Note: the PDK is modified. The flow below ran on ASAP7 with modified .lib files, in which the cells' delays, pin capacitances and power were randomly rescaled. The results are therefore not those of the original ASAP7. The other PDK files (.lef, .gds, wire RC) are unchanged.

--- src/rtl/skinny_sbox8_dom1_drv.sv ---
// Masks a byte into two shares, feeds the DOM S-box and returns the captured result shares.
// Latency: result valid LAT+1 cycles after accept; one byte per LAT+3 cycles at best.
// Backpressure: in_ready only in IDLE; the result is held in DONE until out_ready.
module skinny_sbox8_dom1_drv #(
  parameter int unsigned LAT  = 4,
  parameter logic [15:0] SEED = 16'hACE1
) (
  input  logic       clk,
  input  logic       rst,
  input  logic       in_valid,
  output logic       in_ready,
  input  logic [7:0] in_data,
  output logic [7:0] sbox_in0,
  output logic [7:0] sbox_in1,
  output logic [7:0] sbox_r,
  input  logic [7:0] sbox_out0,
  input  logic [7:0] sbox_out1,
  output logic       out_valid,
  input  logic       out_ready,
  output logic [7:0] out_s0,
  output logic [7:0] out_s1
);

  localparam int unsigned   CW       = $clog2(LAT + 1);
  localparam logic [CW-1:0] CNT_LAST = CW'(LAT);
  // An all-zero LFSR would lock up, so a zero seed is promoted to 1.
  localparam logic [15:0]   SEED_EFF = (SEED == 16'h0000) ? 16'h0001 : SEED;

  typedef enum logic [1:0] {IDLE, BUSY, DONE} state_t;

  state_t        state_q, state_d;
  logic [CW-1:0] cnt_q, cnt_d;
  logic [15:0]   lfsr_q, lfsr_d;
  logic [7:0]    sbox_in0_q, sbox_in0_d;
  logic [7:0]    sbox_in1_q, sbox_in1_d;
  logic [7:0]    sbox_r_q, sbox_r_d;
  logic [7:0]    out_s0_q, out_s0_d;
  logic [7:0]    out_s1_q, out_s1_d;
  logic          out_valid_q, out_valid_d;
  logic          in_ready_q, in_ready_d;
  logic          lfsr_fb;

  // Next-state logic: load shares on accept, count the S-box latency, hold the result until taken.
  always_comb begin
    state_d     = state_q;
    cnt_d       = cnt_q;
    lfsr_d      = lfsr_q;
    sbox_in0_d  = sbox_in0_q;
    sbox_in1_d  = sbox_in1_q;
    sbox_r_d    = sbox_r_q;
    out_s0_d    = out_s0_q;
    out_s1_d    = out_s1_q;
    out_valid_d = out_valid_q;
    in_ready_d  = in_ready_q;
    lfsr_fb     = lfsr_q[15] ^ lfsr_q[13] ^ lfsr_q[12] ^ lfsr_q[10];

    case (state_q)
      IDLE: begin
        // in_ready_q is always 1 here, so in_valid alone completes the handshake.
        if (in_valid) begin
          sbox_in0_d = in_data ^ lfsr_q[7:0];
          sbox_in1_d = lfsr_q[7:0];
          sbox_r_d   = lfsr_q[15:8];
          lfsr_d     = {lfsr_q[14:0], lfsr_fb};
          cnt_d      = '0;
          in_ready_d = 1'b0;
          state_d    = BUSY;
        end
      end
      BUSY: begin
        if (cnt_q == CNT_LAST) begin
          // S-box outputs have been settled for a full cycle; sample them.
          out_s0_d    = sbox_out0;
          out_s1_d    = sbox_out1;
          out_valid_d = 1'b1;
          state_d     = DONE;
        end else begin
          cnt_d = cnt_q + 1'b1;
        end
      end
      DONE: begin
        // in_ready rises only after this edge, so no accept can share it.
        if (out_ready) begin
          out_valid_d = 1'b0;
          in_ready_d  = 1'b1;
          state_d     = IDLE;
        end
      end
      default: begin
        state_d     = IDLE;
        out_valid_d = 1'b0;
        in_ready_d  = 1'b1;
      end
    endcase
  end

  // State and registered outputs; reset discards any pending result and reloads the seed.
  always_ff @(posedge clk or posedge rst) begin
    if (rst) begin
      state_q     <= IDLE;
      cnt_q       <= '0;
      lfsr_q      <= SEED_EFF;
      sbox_in0_q  <= 8'h00;
      sbox_in1_q  <= 8'h00;
      sbox_r_q    <= 8'h00;
      out_s0_q    <= 8'h00;
      out_s1_q    <= 8'h00;
      out_valid_q <= 1'b0;
      in_ready_q  <= 1'b1;
    end else begin
      state_q     <= state_d;
      cnt_q       <= cnt_d;
      lfsr_q      <= lfsr_d;
      sbox_in0_q  <= sbox_in0_d;
      sbox_in1_q  <= sbox_in1_d;
      sbox_r_q    <= sbox_r_d;
      out_s0_q    <= out_s0_d;
      out_s1_q    <= out_s1_d;
      out_valid_q <= out_valid_d;
      in_ready_q  <= in_ready_d;
    end
  end

  assign in_ready  = in_ready_q;
  assign sbox_in0  = sbox_in0_q;
  assign sbox_in1  = sbox_in1_q;
  assign sbox_r    = sbox_r_q;
  assign out_valid = out_valid_q;
  assign out_s0    = out_s0_q;
  assign out_s1    = out_s1_q;

endmodule

--- config.mk ---
export PLATFORM = asap7
export DESIGN_NAME = skinny_sbox8_dom1_drv
export DESIGN_NICKNAME = d
export VERILOG_FILES = /design/src/rtl/skinny_sbox8_dom1_drv.sv
export SDC_FILE = /design/constraint.sdc
export NUM_CORES = 1
export LEC_CHECK = 0
export ABC_AREA = 0
export BC_NLDM_LIB_FILES = /design/modified/asap7sc7p5t_AO_RVT_FF_nldm_211120.lib /design/modified/asap7sc7p5t_INVBUF_RVT_FF_nldm_220122.lib /design/modified/asap7sc7p5t_OA_RVT_FF_nldm_211120.lib /design/modified/asap7sc7p5t_SIMPLE_RVT_FF_nldm_211120.lib /design/modified/asap7sc7p5t_SEQ_RVT_FF_nldm_220123.lib
export BUFFER_PORTS_ARGS = -buffer_cell BUFx3_ASAP7_75t_R
export CORE_MARGIN = 1
export CORE_UTILIZATION = 54
export CORNER = BC
export DETAILED_ROUTE_END_ITERATION = 10
export PLACE_DENSITY = 0.83
export SETUP_SLACK_MARGIN = 30.0
export SYNTH_ARGS = -nofsm -noshare
export SYNTH_HDL_FRONTEND = slang
export SYNTH_SLANG_ARGS = --single-unit
--- constraint.sdc ---
# times in ps, capacitances in fF
create_clock -name clk -period 230 [get_ports clk]
set_input_delay 11.5 -clock clk [delete_from_list [all_inputs] [get_ports clk]]
set_output_delay 11.5 -clock clk [all_outputs]
set_load 2 [all_outputs]
--- asap7_excerpts/config.mk ---
# From asap7/config.mk (excerpt)
# The design's config.mk overrides what is set with ?=.
export DONT_USE_CELLS          = *x1p*_ASAP7* *xp*_ASAP7*
export DONT_USE_CELLS          += SDF* ICG*
export PLACE_DENSITY ?= 0.60
export MIN_ROUTING_LAYER       ?= M2
export MIN_CLK_ROUTING_LAYER   ?= M4
export MAX_ROUTING_LAYER       ?= M7
--- asap7_excerpts/tech.lef ---
# From asap7/lef/asap7_tech_1x_201209.lef (excerpt)
LAYER M2
  TYPE ROUTING ;
  DIRECTION HORIZONTAL ;
  WIDTH 0.018 ;
  PITCH 0.045 0.036 ;
END M2
LAYER M3
  TYPE ROUTING ;
  DIRECTION VERTICAL ;
  PITCH 0.036 ;
  WIDTH 0.018 ;
END M3
LAYER M4
  TYPE ROUTING ;
  DIRECTION HORIZONTAL ;
  PITCH 0.048 ;
  WIDTH 0.024 ;
END M4
LAYER M5
  TYPE ROUTING ;
  DIRECTION VERTICAL ;
  PITCH 0.048 ;
  WIDTH 0.024 ;
END M5
LAYER M6
  TYPE ROUTING ;
  DIRECTION HORIZONTAL ;
  PITCH 0.064 ;
  WIDTH 0.032 ;
END M6
LAYER M7
  TYPE ROUTING ;
  DIRECTION VERTICAL ;
  PITCH 0.064 ;
  WIDTH 0.032 ;
  TYPE ROUTING ;
  DIRECTION VERTICAL ;
END M7
# From asap7/lef/asap7sc7p5t_28_R_1x_220121a.lef (excerpt)
SITE asap7sc7p5t
  CLASS CORE ;
  SIZE 0.054 BY 0.270 ;
END asap7sc7p5t
--- asap7_excerpts/setRC.tcl ---
# From asap7/setRC.tcl (excerpt)
# kohm/um and fF/um, for estimates until the routed wires are extracted.
set_layer_rc -layer M2 -resistance 4.62311E-02 -capacitance 1.84542E-01
set_layer_rc -layer M3 -resistance 3.63251E-02 -capacitance 1.53955E-01
set_layer_rc -layer M4 -resistance 2.03083E-02 -capacitance 1.89434E-01
set_layer_rc -layer M5 -resistance 1.93005E-02 -capacitance 1.71593E-01
set_layer_rc -layer M6 -resistance 1.18619E-02 -capacitance 1.76146E-01
set_layer_rc -layer M7 -resistance 1.25311E-02 -capacitance 1.47030E-01
set_wire_rc -signal -resistance 3.23151E-02 -capacitance 1.73323E-01
set_wire_rc -clock -resistance 5.13971E-02 -capacitance 1.44549E-01
--- asap7_excerpts/modified/cells.lib ---
/* Modified .lib (not the original ASAP7 values) */
/* An excerpt, not the whole library; the values are the modified ones that the flow read. It holds,
   for a selection of cell families, the type with the most instances after synthesis. It also
   covers part of the worst setup path after synthesis. Some of that path's arcs have their delay
   table, with only the index points near the path's slews and loads. Of an arc's conditions, only
   those that set its delay on the path are kept. Further tables are examples, with their first few
   index points only. All files have the units and conditions of the first. Everything else is left
   out. */
/* /design/modified/asap7sc7p5t_AO_RVT_FF_nldm_211120.lib (modified) */
library (asap7sc7p5t_AO_RVT_FF_nldm_211120) {
  delay_model : table_lookup;
  capacitive_load_unit (1,ff);
  leakage_power_unit : "1pW";
  time_unit : "1ps";
  voltage_unit : "1V";
  input_threshold_pct_fall : 50;
  input_threshold_pct_rise : 50;
  nom_voltage : 0.77;
  output_threshold_pct_fall : 50;
  output_threshold_pct_rise : 50;
  slew_lower_threshold_pct_fall : 10;
  slew_lower_threshold_pct_rise : 10;
  slew_upper_threshold_pct_fall : 90;
  slew_upper_threshold_pct_rise : 90;
  lu_table_template (delay_template_7x7_x1) {
    variable_1 : input_net_transition;
    variable_2 : total_output_net_capacitance;
  }
  cell (AOI21x1_ASAP7_75t_R) {
    area : 0.11664;
    leakage_power () {
      value : 52.5152;
    }
    pin (Y) {
      direction : output;
      function : "(!A1 * !B) + (!A2 * !B)";
      timing () {
        related_pin : "A1";
        timing_sense : negative_unate;
        timing_type : combinational;
        cell_rise (delay_template_7x7_x1) {
          index_1 ("5, 10");
          index_2 ("0.36, 0.72");
          values ( \
            "7.6989, 9.03564", \
            "8.91177, 10.3978" \
          );
        }
      }
    }
    pin (A1) {
      direction : input;
      capacitance : 1.59933;
      rise_capacitance : 1.57803;
      fall_capacitance : 1.59933;
    }
    pin (A2) {
      direction : input;
      capacitance : 1.4058;
      rise_capacitance : 1.4046;
      fall_capacitance : 1.4058;
    }
    pin (B) {
      direction : input;
      capacitance : 1.60169;
      rise_capacitance : 1.60169;
      fall_capacitance : 1.59848;
    }
  }
}
/* /design/modified/asap7sc7p5t_INVBUF_RVT_FF_nldm_220122.lib (modified) */
library (asap7sc7p5t_INVBUF_RVT_FF_nldm_211120) {
  lu_table_template (delay_template_7x7_x1) {
    variable_1 : input_net_transition;
    variable_2 : total_output_net_capacitance;
  }
  cell (BUFx2_ASAP7_75t_R) {
    area : 0.0729;
    leakage_power () {
      value : 63.4944;
    }
    pin (Y) {
      direction : output;
      function : "A";
    }
    pin (A) {
      direction : input;
      capacitance : 0.807859;
      rise_capacitance : 0.807859;
      fall_capacitance : 0.807388;
    }
  }
  cell (BUFx6f_ASAP7_75t_R) {
    area : 0.1458;
    pin (Y) {
      direction : output;
      function : "A";
      timing () {
        related_pin : "A";
        timing_sense : positive_unate;
        timing_type : combinational;
        cell_fall (delay_template_7x7_x1) {
          index_1 ("10, 20");
          index_2 ("5.76, 11.52, 23.04");
          values ( \
            "19.0298, 22.5362, 28.6983", \
            "22.9676, 26.4097, 32.5684" \
          );
        }
      }
    }
    pin (A) {
      direction : input;
      capacitance : 1.86642;
      rise_capacitance : 1.86642;
      fall_capacitance : 1.86147;
    }
  }
  cell (INVx1_ASAP7_75t_R) {
    area : 0.04374;
    leakage_power () {
      value : 24.7883;
    }
    pin (Y) {
      direction : output;
      function : "!A";
    }
    pin (A) {
      direction : input;
      capacitance : 0.635856;
      rise_capacitance : 0.635821;
      fall_capacitance : 0.635856;
    }
  }
  cell (INVx3_ASAP7_75t_R) {
    area : 0.0729;
    pin (Y) {
      direction : output;
      function : "!A";
      timing () {
        related_pin : "A";
        timing_sense : negative_unate;
        timing_type : combinational;
        cell_fall (delay_template_7x7_x1) {
          index_1 ("20, 40, 80");
          index_2 ("2.88, 5.76");
          values ( \
            "6.34251, 8.90844", \
            "7.98998, 11.4444", \
            "9.9916, 14.6171" \
          );
        }
      }
    }
    pin (A) {
      direction : input;
      capacitance : 1.82229;
      rise_capacitance : 1.82156;
      fall_capacitance : 1.82229;
    }
  }
}
/* /design/modified/asap7sc7p5t_OA_RVT_FF_nldm_211120.lib (modified) */
library (asap7sc7p5t_OA_RVT_FF_nldm_211120) {
  lu_table_template (delay_template_7x7_x1) {
    variable_1 : input_net_transition;
    variable_2 : total_output_net_capacitance;
  }
  power_lut_template (power_template_7x7_x1) {
    variable_1 : input_transition_time;
    variable_2 : total_output_net_capacitance;
  }
  cell (OA21x2_ASAP7_75t_R) {
    area : 0.10206;
    leakage_power () {
      value : 79.3233;
    }
    pin (Y) {
      direction : output;
      function : "(A1 * B) + (A2 * B)";
      timing () {
        related_pin : "B";
        timing_sense : positive_unate;
        timing_type : combinational;
        when : "(A1 * !A2)";
        cell_rise (delay_template_7x7_x1) {
          index_1 ("10, 20");
          index_2 ("1.44, 2.88, 5.76");
          values ( \
            "14.5679, 16.7348, 20.4569", \
            "16.0919, 18.2557, 21.9808" \
          );
        }
      }
      internal_power () {
        related_pin : "B";
        when : "(!A1 * A2)";
        rise_power (power_template_7x7_x1) {
          index_1 ("5, 10");
          index_2 ("1.44, 2.88, 5.76");
          values ( \
            "0.174669, 0.182752, 0.19176", \
            "0.169923, 0.17747, 0.186956" \
          );
        }
      }
    }
    pin (A1) {
      direction : input;
      capacitance : 0.581256;
      rise_capacitance : 0.573513;
      fall_capacitance : 0.581256;
    }
    pin (A2) {
      direction : input;
      capacitance : 0.609581;
      rise_capacitance : 0.609581;
      fall_capacitance : 0.609516;
    }
    pin (B) {
      direction : input;
      capacitance : 0.598142;
      rise_capacitance : 0.598142;
      fall_capacitance : 0.591497;
    }
  }
}
/* /design/modified/asap7sc7p5t_SIMPLE_RVT_FF_nldm_211120.lib (modified) */
library (asap7sc7p5t_SIMPLE_RVT_FF_nldm_250407) {
  lu_table_template (delay_template_7x7) {
    variable_1 : input_net_transition;
    variable_2 : total_output_net_capacitance;
  }
  power_lut_template (power_template_7x7) {
    variable_1 : input_transition_time;
    variable_2 : total_output_net_capacitance;
  }
  cell (AND2x2_ASAP7_75t_R) {
    area : 0.08748;
    cell_leakage_power : 92.3034;
    leakage_power () {
      value : 92.3034;
    }
    pin (Y) {
      direction : output;
      function : "(A * B)";
      timing () {
        related_pin : "A";
        timing_sense : positive_unate;
        timing_type : combinational;
        cell_rise (delay_template_7x7) {
          index_1 ("5, 10, 20");
          index_2 ("1.44, 2.88, 5.76");
          values ( \
            "13.0472, 15.2813, 19.1351", \
            "13.9181, 16.15, 19.9987", \
            "15.4723, 17.7161, 21.5762" \
          );
        }
      }
    }
    pin (A) {
      direction : input;
      capacitance : 0.639046;
      rise_capacitance : 0.639046;
      fall_capacitance : 0.626287;
    }
    pin (B) {
      direction : input;
      capacitance : 0.652022;
      rise_capacitance : 0.651037;
      fall_capacitance : 0.652022;
    }
  }
  cell (NAND2x1_ASAP7_75t_R) {
    area : 0.08748;
    cell_leakage_power : 56.9578;
    leakage_power () {
      value : 56.9578;
    }
    pin (Y) {
      direction : output;
      function : "(!A) + (!B)";
      timing () {
        related_pin : "B";
        timing_sense : negative_unate;
        timing_type : combinational;
        cell_rise (delay_template_7x7) {
          index_1 ("5, 10, 20");
          index_2 ("0.72, 1.44, 2.88");
          values ( \
            "6.29191, 8.39521, 12.4", \
            "7.88191, 10.0156, 14.0291", \
            "10.1467, 12.9684, 17.4374" \
          );
        }
      }
      internal_power () {
        related_pin : "B";
        rise_power (power_template_7x7) {
          index_1 ("5, 10, 20");
          index_2 ("0.72, 1.44, 2.88");
          values ( \
            "0.238273, 0.260509, 0.280855", \
            "0.217319, 0.236611, 0.259051", \
            "0.209911, 0.221452, 0.236936" \
          );
        }
      }
    }
    pin (A) {
      direction : input;
      capacitance : 1.0574;
      rise_capacitance : 1.0574;
      fall_capacitance : 1.0244;
    }
    pin (B) {
      direction : input;
      capacitance : 1.05894;
      rise_capacitance : 1.05736;
      fall_capacitance : 1.05894;
    }
  }
  cell (NOR2x1_ASAP7_75t_R) {
    area : 0.08748;
    cell_leakage_power : 45.8729;
    leakage_power () {
      value : 45.8729;
    }
    pin (Y) {
      direction : output;
      function : "(!A * !B)";
      timing () {
        related_pin : "A";
        timing_sense : negative_unate;
        timing_type : combinational;
        cell_rise (delay_template_7x7) {
          index_1 ("5, 10, 20");
          index_2 ("0.72, 1.44");
          values ( \
            "9.26698, 11.8471", \
            "10.9315, 13.594", \
            "13.076, 16.2504" \
          );
        }
      }
    }
    pin (A) {
      direction : input;
      capacitance : 1.32912;
      rise_capacitance : 1.28436;
      fall_capacitance : 1.32912;
    }
    pin (B) {
      direction : input;
      capacitance : 1.34711;
      rise_capacitance : 1.34711;
      fall_capacitance : 1.34472;
    }
  }
  cell (OR3x1_ASAP7_75t_R) {
    area : 0.08748;
    cell_leakage_power : 63.3418;
    leakage_power () {
      value : 63.3418;
    }
    pin (Y) {
      direction : output;
      function : "(A) + (B) + (C)";
    }
    pin (A) {
      direction : input;
      capacitance : 0.738675;
      rise_capacitance : 0.738675;
      fall_capacitance : 0.737288;
    }
    pin (B) {
      direction : input;
      capacitance : 0.692901;
      rise_capacitance : 0.67965;
      fall_capacitance : 0.692901;
    }
    pin (C) {
      direction : input;
      capacitance : 0.730283;
      rise_capacitance : 0.715474;
      fall_capacitance : 0.730283;
    }
  }
  cell (OR5x1_ASAP7_75t_R) {
    area : 0.11664;
    pin (Y) {
      direction : output;
      function : "(A) + (B) + (C) + (D) + (E)";
      timing () {
        related_pin : "C";
        timing_sense : positive_unate;
        timing_type : combinational;
        cell_fall (delay_template_7x7) {
          index_1 ("5, 10, 20");
          index_2 ("0.72, 1.44, 2.88");
          values ( \
            "23.7874, 26.3314, 30.4554", \
            "24.5436, 27.0862, 31.2075", \
            "25.9793, 28.5197, 32.6391" \
          );
        }
      }
    }
    pin (A) {
      direction : input;
      capacitance : 0.641094;
      rise_capacitance : 0.641094;
      fall_capacitance : 0.638943;
    }
    pin (B) {
      direction : input;
      capacitance : 0.5904;
      rise_capacitance : 0.577525;
      fall_capacitance : 0.5904;
    }
    pin (C) {
      direction : input;
      capacitance : 0.588136;
      rise_capacitance : 0.574636;
      fall_capacitance : 0.588136;
    }
    pin (D) {
      direction : input;
      capacitance : 0.588594;
      rise_capacitance : 0.574046;
      fall_capacitance : 0.588594;
    }
    pin (E) {
      direction : input;
      capacitance : 0.634663;
      rise_capacitance : 0.619188;
      fall_capacitance : 0.634663;
    }
  }
  cell (TIEHIx1_ASAP7_75t_R) {
    area : 0.04374;
    cell_leakage_power : 0.614041;
    leakage_power () {
      value : 0.614041;
    }
    pin (H) {
      direction : output;
      function : "1";
    }
  }
  cell (XNOR2x2_ASAP7_75t_R) {
    area : 0.16038;
    cell_leakage_power : 165.171;
    leakage_power () {
      value : 165.171;
    }
    pin (Y) {
      direction : output;
      function : "(A * B) + (!A * !B)";
      timing () {
        related_pin : "A";
        timing_sense : non_unate;
        timing_type : combinational;
        cell_rise (delay_template_7x7) {
          index_1 ("5, 10");
          index_2 ("1.44, 2.88, 5.76");
          values ( \
            "25.9191, 28.7534, 33.8419", \
            "27.3634, 30.2044, 35.2878" \
          );
        }
      }
    }
    pin (A) {
      direction : input;
      capacitance : 1.42856;
      rise_capacitance : 1.4201;
      fall_capacitance : 1.42856;
    }
    pin (B) {
      direction : input;
      capacitance : 1.33893;
      rise_capacitance : 1.33893;
      fall_capacitance : 1.21205;
    }
  }
}
/* /design/modified/asap7sc7p5t_SEQ_RVT_FF_nldm_220123.lib (modified) */
library (asap7sc7p5t_SEQ_RVT_FF_nldm_220123) {
  lu_table_template (delay_template_7x7) {
    variable_1 : input_net_transition;
    variable_2 : total_output_net_capacitance;
  }
  power_lut_template (passive_power_template_7x1) {
    variable_1 : input_transition_time;
  }
  cell (DFFASRHQNx1_ASAP7_75t_R) {
    area : 0.37908;
    leakage_power () {
      value : 139.19;
    }
    pin (QN) {
      direction : output;
      function : "IQN";
      timing () {
        related_pin : "CLK";
        timing_sense : non_unate;
        timing_type : rising_edge;
        cell_rise (delay_template_7x7) {
          index_1 ("5, 10, 20");
          index_2 ("5.76, 11.52");
          values ( \
            "82.8554, 107.221", \
            "85.1139, 109.534", \
            "89.1257, 113.537" \
          );
        }
      }
    }
    pin (CLK) {
      direction : input;
      capacitance : 0.488057;
      rise_capacitance : 0.488057;
      fall_capacitance : 0.487869;
      internal_power () {
        when : "(!D * !RESETN * !SETN * !QN)";
        rise_power (passive_power_template_7x1) {
          index_1 ("5, 10, 20");
          values ( \
            "0.284325, 0.280211, 0.276226" \
          );
        }
      }
    }
    pin (D) {
      direction : input;
      capacitance : 0.604726;
      rise_capacitance : 0.604726;
      fall_capacitance : 0.601896;
    }
    pin (RESETN) {
      direction : input;
      capacitance : 0.778822;
      rise_capacitance : 0.778822;
      fall_capacitance : 0.776294;
    }
    pin (SETN) {
      direction : input;
      capacitance : 1.12953;
      rise_capacitance : 1.12725;
      fall_capacitance : 1.12953;
    }
    ff (IQN,IQNN) {
      clear : "!SETN";
      clocked_on : "CLK";
      next_state : "!D";
      preset : "!RESETN";
    }
  }
}
(results with the modified .lib)
* Use of the excerpt's cells after synthesis
** Cells by type
- DFFASRHQNx1 :: number 55, total area 20.849 um^2
- INVx1 :: number 48, total area 2.100 um^2
- OA21x2 :: number 29, total area 2.960 um^2
- NAND2x1 :: number 27, total area 2.362 um^2
- AND2x2 :: number 16, total area 1.400 um^2
- AOI21x1 :: number 14, total area 1.633 um^2
- XNOR2x2 :: number 10, total area 1.604 um^2
- BUFx2 :: number 10, total area 0.729 um^2
- BUFx6f :: number 3, total area 0.437 um^2
- OR3x1 :: number 3, total area 0.262 um^2
- OR5x1 :: number 1, total area 0.117 um^2
- NOR2x1 :: number 1, total area 0.087 um^2
- INVx3 :: number 1, total area 0.073 um^2
- TIEHIx1 :: number 1, total area 0.044 um^2
- types not in the excerpt (10) :: number 25, total area 2.581 um^2
- all cells :: number 244, total area 37.237 um^2

* Cell delays on the worst setup path before layout
Ideal clock, no wire load.
** Start of the path
- Path kind :: flip-flop to flip-flop
- Clock arrival at the launching flip-flop :: 0.0 ps
** Arcs
- DFFASRHQNx1 :: pins CLK -> QN, edge in and out rise -> rise, input transition 0.0 ps, fanout 6, output load 6.14 fF, arc delay 82.2 ps, arrival at the output 82.2 ps
- INVx3 :: pins A -> Y, edge in and out rise -> fall, input transition 68.0 ps, fanout 6, output load 4.46 fF, arc delay 11.7 ps, arrival at the output 93.9 ps
- OR5x1 :: pins C -> Y, edge in and out fall -> fall, input transition 15.6 ps, fanout 1, output load 1.86 fF, arc delay 29.1 ps, arrival at the output 123.0 ps
- BUFx6f :: pins A -> Y, edge in and out fall -> fall, input transition 14.5 ps, fanout 7, output load 8.93 fF, arc delay 22.7 ps, arrival at the output 145.8 ps
- BUFx6f :: pins A -> Y, edge in and out fall -> fall, input transition 14.1 ps, fanout 10, output load 10.59 fF, arc delay 23.6 ps, arrival at the output 169.3 ps
- NAND2x1 :: pins B -> Y, edge in and out fall -> rise, input transition 15.9 ps, fanout 1, output load 0.60 fF, arc delay 8.8 ps, arrival at the output 178.1 ps
- OA21x2 :: pins B -> Y, edge in and out rise -> rise, input transition 14.4 ps, fanout 1, output load 0.60 fF, arc delay 14.0 ps, arrival at the output 192.1 ps
** End of the path
- Arrival time :: 192.1 ps
- Required time :: 208.4 ps
- Setup slack :: 16.3 ps

(results with the modified .lib)
==> metrics.cfg <==
[status]
status=finished clean

[cells_and_area]
multi_input_area_um2=13.1
layout-drive-gt1-share_pct=51.1
fin_nets=470
instances_no_fill=502
antennaDiodeCount=0
stdcell_area_um2=53.7
area_delta_synth_final_pct=44.1
nFillCells=292
seq_area_um2=20.8

[yosys]
syn-cell-area_um2=37.2
yosysUniqueCellTypes=24
synthCells=244
synth_area_per_cell_um2=0.153
synth_warnings=1
synth-seq-cells=55
synth-seq-area-share_pct=56.0

[detailed_routing]
vias=2883
wl_m2_um=280
wl_um=843
ant_nets=0
drc_errors=0
wl_m3_um=449
first_pass_iters=3
drtIter0Drc=19
wl_per_cell_um=1.68
viasPerCell=5.74
wl_m4_um=82

[flow_run]
max_cap_violations=0

[place]
gp_congestion=0.515
post_dp_cell_area_um2=46.5
hpwl_um=505
dp.cells=417
io_buffers=69

[timing]
post-route-min-period_ps=215
finalCritPeriodShare_pct=93.4
fin_skew_ps=5.95
grt_setup_unrepaired=true
tightestPinTransition_ps=65.7
slew_viol_final=0
setup_viol=0
fmax_mhz=4660
tns_ps=0
max_slew_margin_pct=79.5
timing_hold_violations_final=0

[floorplanning]
die_w_um=10.3
die_h_um=10.3
initial_core_util_pct=55.6
num_rows=30
design.core.area_um2=66.9
dieArea_um2=106
io_pins=70

[worst_setup_path]
crit_required_ps=271
reg2reg_depth=5
reg2reg_slack_ps=15
critPathMaxStageDelay_ps=92
critPathMaxFanout=4
worstPathArrival_ps=256
critical-path-slowest-cell=DFFASRHQNx1
crit_chain=INVx3, OR5x2, BUFx4f, NAND2x1, OA21x2
cp-start-kind=flop
cp-end-kind=flop
criticalPathCategory=reg2reg

[global_routing]
grt_pass1_wl_um=1350
track_usage_pct=9.74
grt_pass1_vias=2860
grt-ovfl-total=0
grt_max_degree=34

[clock_network]
cts_buffers=5
cts-htree-levels=2
cts_tree=done
clock_latency_ps=58
cts_sinks=55
cts_root_buf=BUFx2
clock_path_buffers=2
path_clk_slew_ps=44

[pwr]
p_per_area_nw_per_um2=33500
ir_drop_uv=8010
power.leakage_uw=0.0227

[min_path]
min_path_type=in2reg
hold-path-cell-count=5

[path summary, 6_finish.rpt]
kind                               from   endpoint
min reg2reg                   out_valid  out_valid
max                          state_q[1]  out_s1[1]
min                        sbox_out0[2]  out_s0[2]
max in group asynchronous           rst  lfsr_q[7]
min in group asynchronous           rst  lfsr_q[5]
max reg2reg                  state_q[1]  out_s1[1]
[power by group]
group          total [µW]  switching, µW  internal (µW)
logic                 974            430            544
clock network         183            111           71.9
registers             643            140            503
[cells in the final DEF, fill, tap and decap left out, drive strengths merged]
master,count
AND2,16
AND3,1
AO21,11
AOI21,14
AOI22,1
BUF,160
DFFASRHQN,55
INV,50
NAND2,27
NOR2,1
OA21,29
OA211,1
OAI21,2
OAI22,2
OR3,3
OR4,2
OR5,1
TIEHI,55
XNOR2,10
XOR2,1
[kinds of logic (layout without fill, tap and decap cells)]
logic type	count (synthesis)	after routing	synth area share [%]
other	1	55	0.117
AND/OR/NAND/NOR	51	51	12.1
XOR/XNOR	11	11	4.74
AO/OA/AOI/OAI	60	60	17.0
buffers and inverters	66	210	9.98
flip-flops	55	55	56.0
[registers in the layout, summed over array words and instances, names as in the netlist, 2 cells and up]
name / count
sbox_in0: 8
state_q: 2
out_s0: 8
cnt_q: 3
lfsr_q: 16
sbox_r: 5
sbox_in1: 3
out_s1: 8
[routing by layer]
| metal | up-vias | part of all wire [%] | global-route usage, % |
|---|---|---|---|
| M1 | 1079 | - | - |
| M2 | 1541 | 33 | 20.3 |
| M3 | 227 | 53 | 21.3 |
| M4 | 36 | 9.7 | 3.14 |
| M5 | 0 | 3.7 | 2.53 |
| M6 | 0 | 0 | 0 |
| M7 | - | 0 | 0 |
[cell usage after synthesis]
library cell / number / area share [%]
OR3x1: 3 / 0.70
BUFx6f: 3 / 1.2
AOI21x1: 14 / 4.4
BUFx4f: 1 / 0.31
BUFx3: 3 / 0.70
NOR2x1: 1 / 0.23
XOR2x2: 1 / 0.43
OA21x2: 29 / 7.9
AOI22x1: 1 / 0.39
BUFx2: 10 / 2.0
OR5x1: 1 / 0.31
XNOR2x2: 10 / 4.3
AO21x1: 11 / 2.6
OAI21x1: 2 / 0.63
INVx3: 1 / 0.20
AND3x1: 1 / 0.23
AND2x2: 16 / 3.8
NAND2x1: 27 / 6.3
OAI22x1: 2 / 0.78
TIEHIx1: 1 / 0.12
INVx1: 48 / 5.6
OA211x2: 1 / 0.31
DFFASRHQNx1: 55 / 56
OR4x1: 2 / 0.55
[stage by stage]
step,util (%),setup WS [ps],power (µW),hold WS [ps]
global placement,69.5,19.8,1490,22.8
CTS,79.8,20.8,1770,4.77
detailed placement,69.5,16.1,1510,22.9
finish,80.2,15.2,1800,4.80
global route,80.2,13.0,1850,1.87
floorplan,-,17.5,1230,9.46
[worst max-delay path: cells and delay by family (launching register included)]
kind | cells | cell delay (ps)
AOI/OAI and AO/OA | 1 | 15
buffers and inverters | 2 | 37
DFF | 1 | 92
and+or+nand+nor | 2 | 52
[layout make-up]
cell class              count  area share, %
tie cells                  55           4.48
inverters                  49           4.05
well taps                  60           3.26
clock inverters             1         0.0815
flip-flops and latches     55           38.8
repair buffers            154           23.8
multi-input cells         122           24.4
clock buffers               6           1.11
[timing repair]
| action | 4_1_cts | 5_1_grt |
|---|---|---|
| cloned | 3 | 0 |
| gates resized for setup | 11 | 3 |
| endpoints found under the setup margin | 49 | 47 |
| setup buffers | 5 | 1 |
| pin swaps | 1 | 2 |
| endpoints found under the hold margin | 65 | 0 |
| hold buffers | 69 | 0 |
Power figures use the tool's default switching activity.
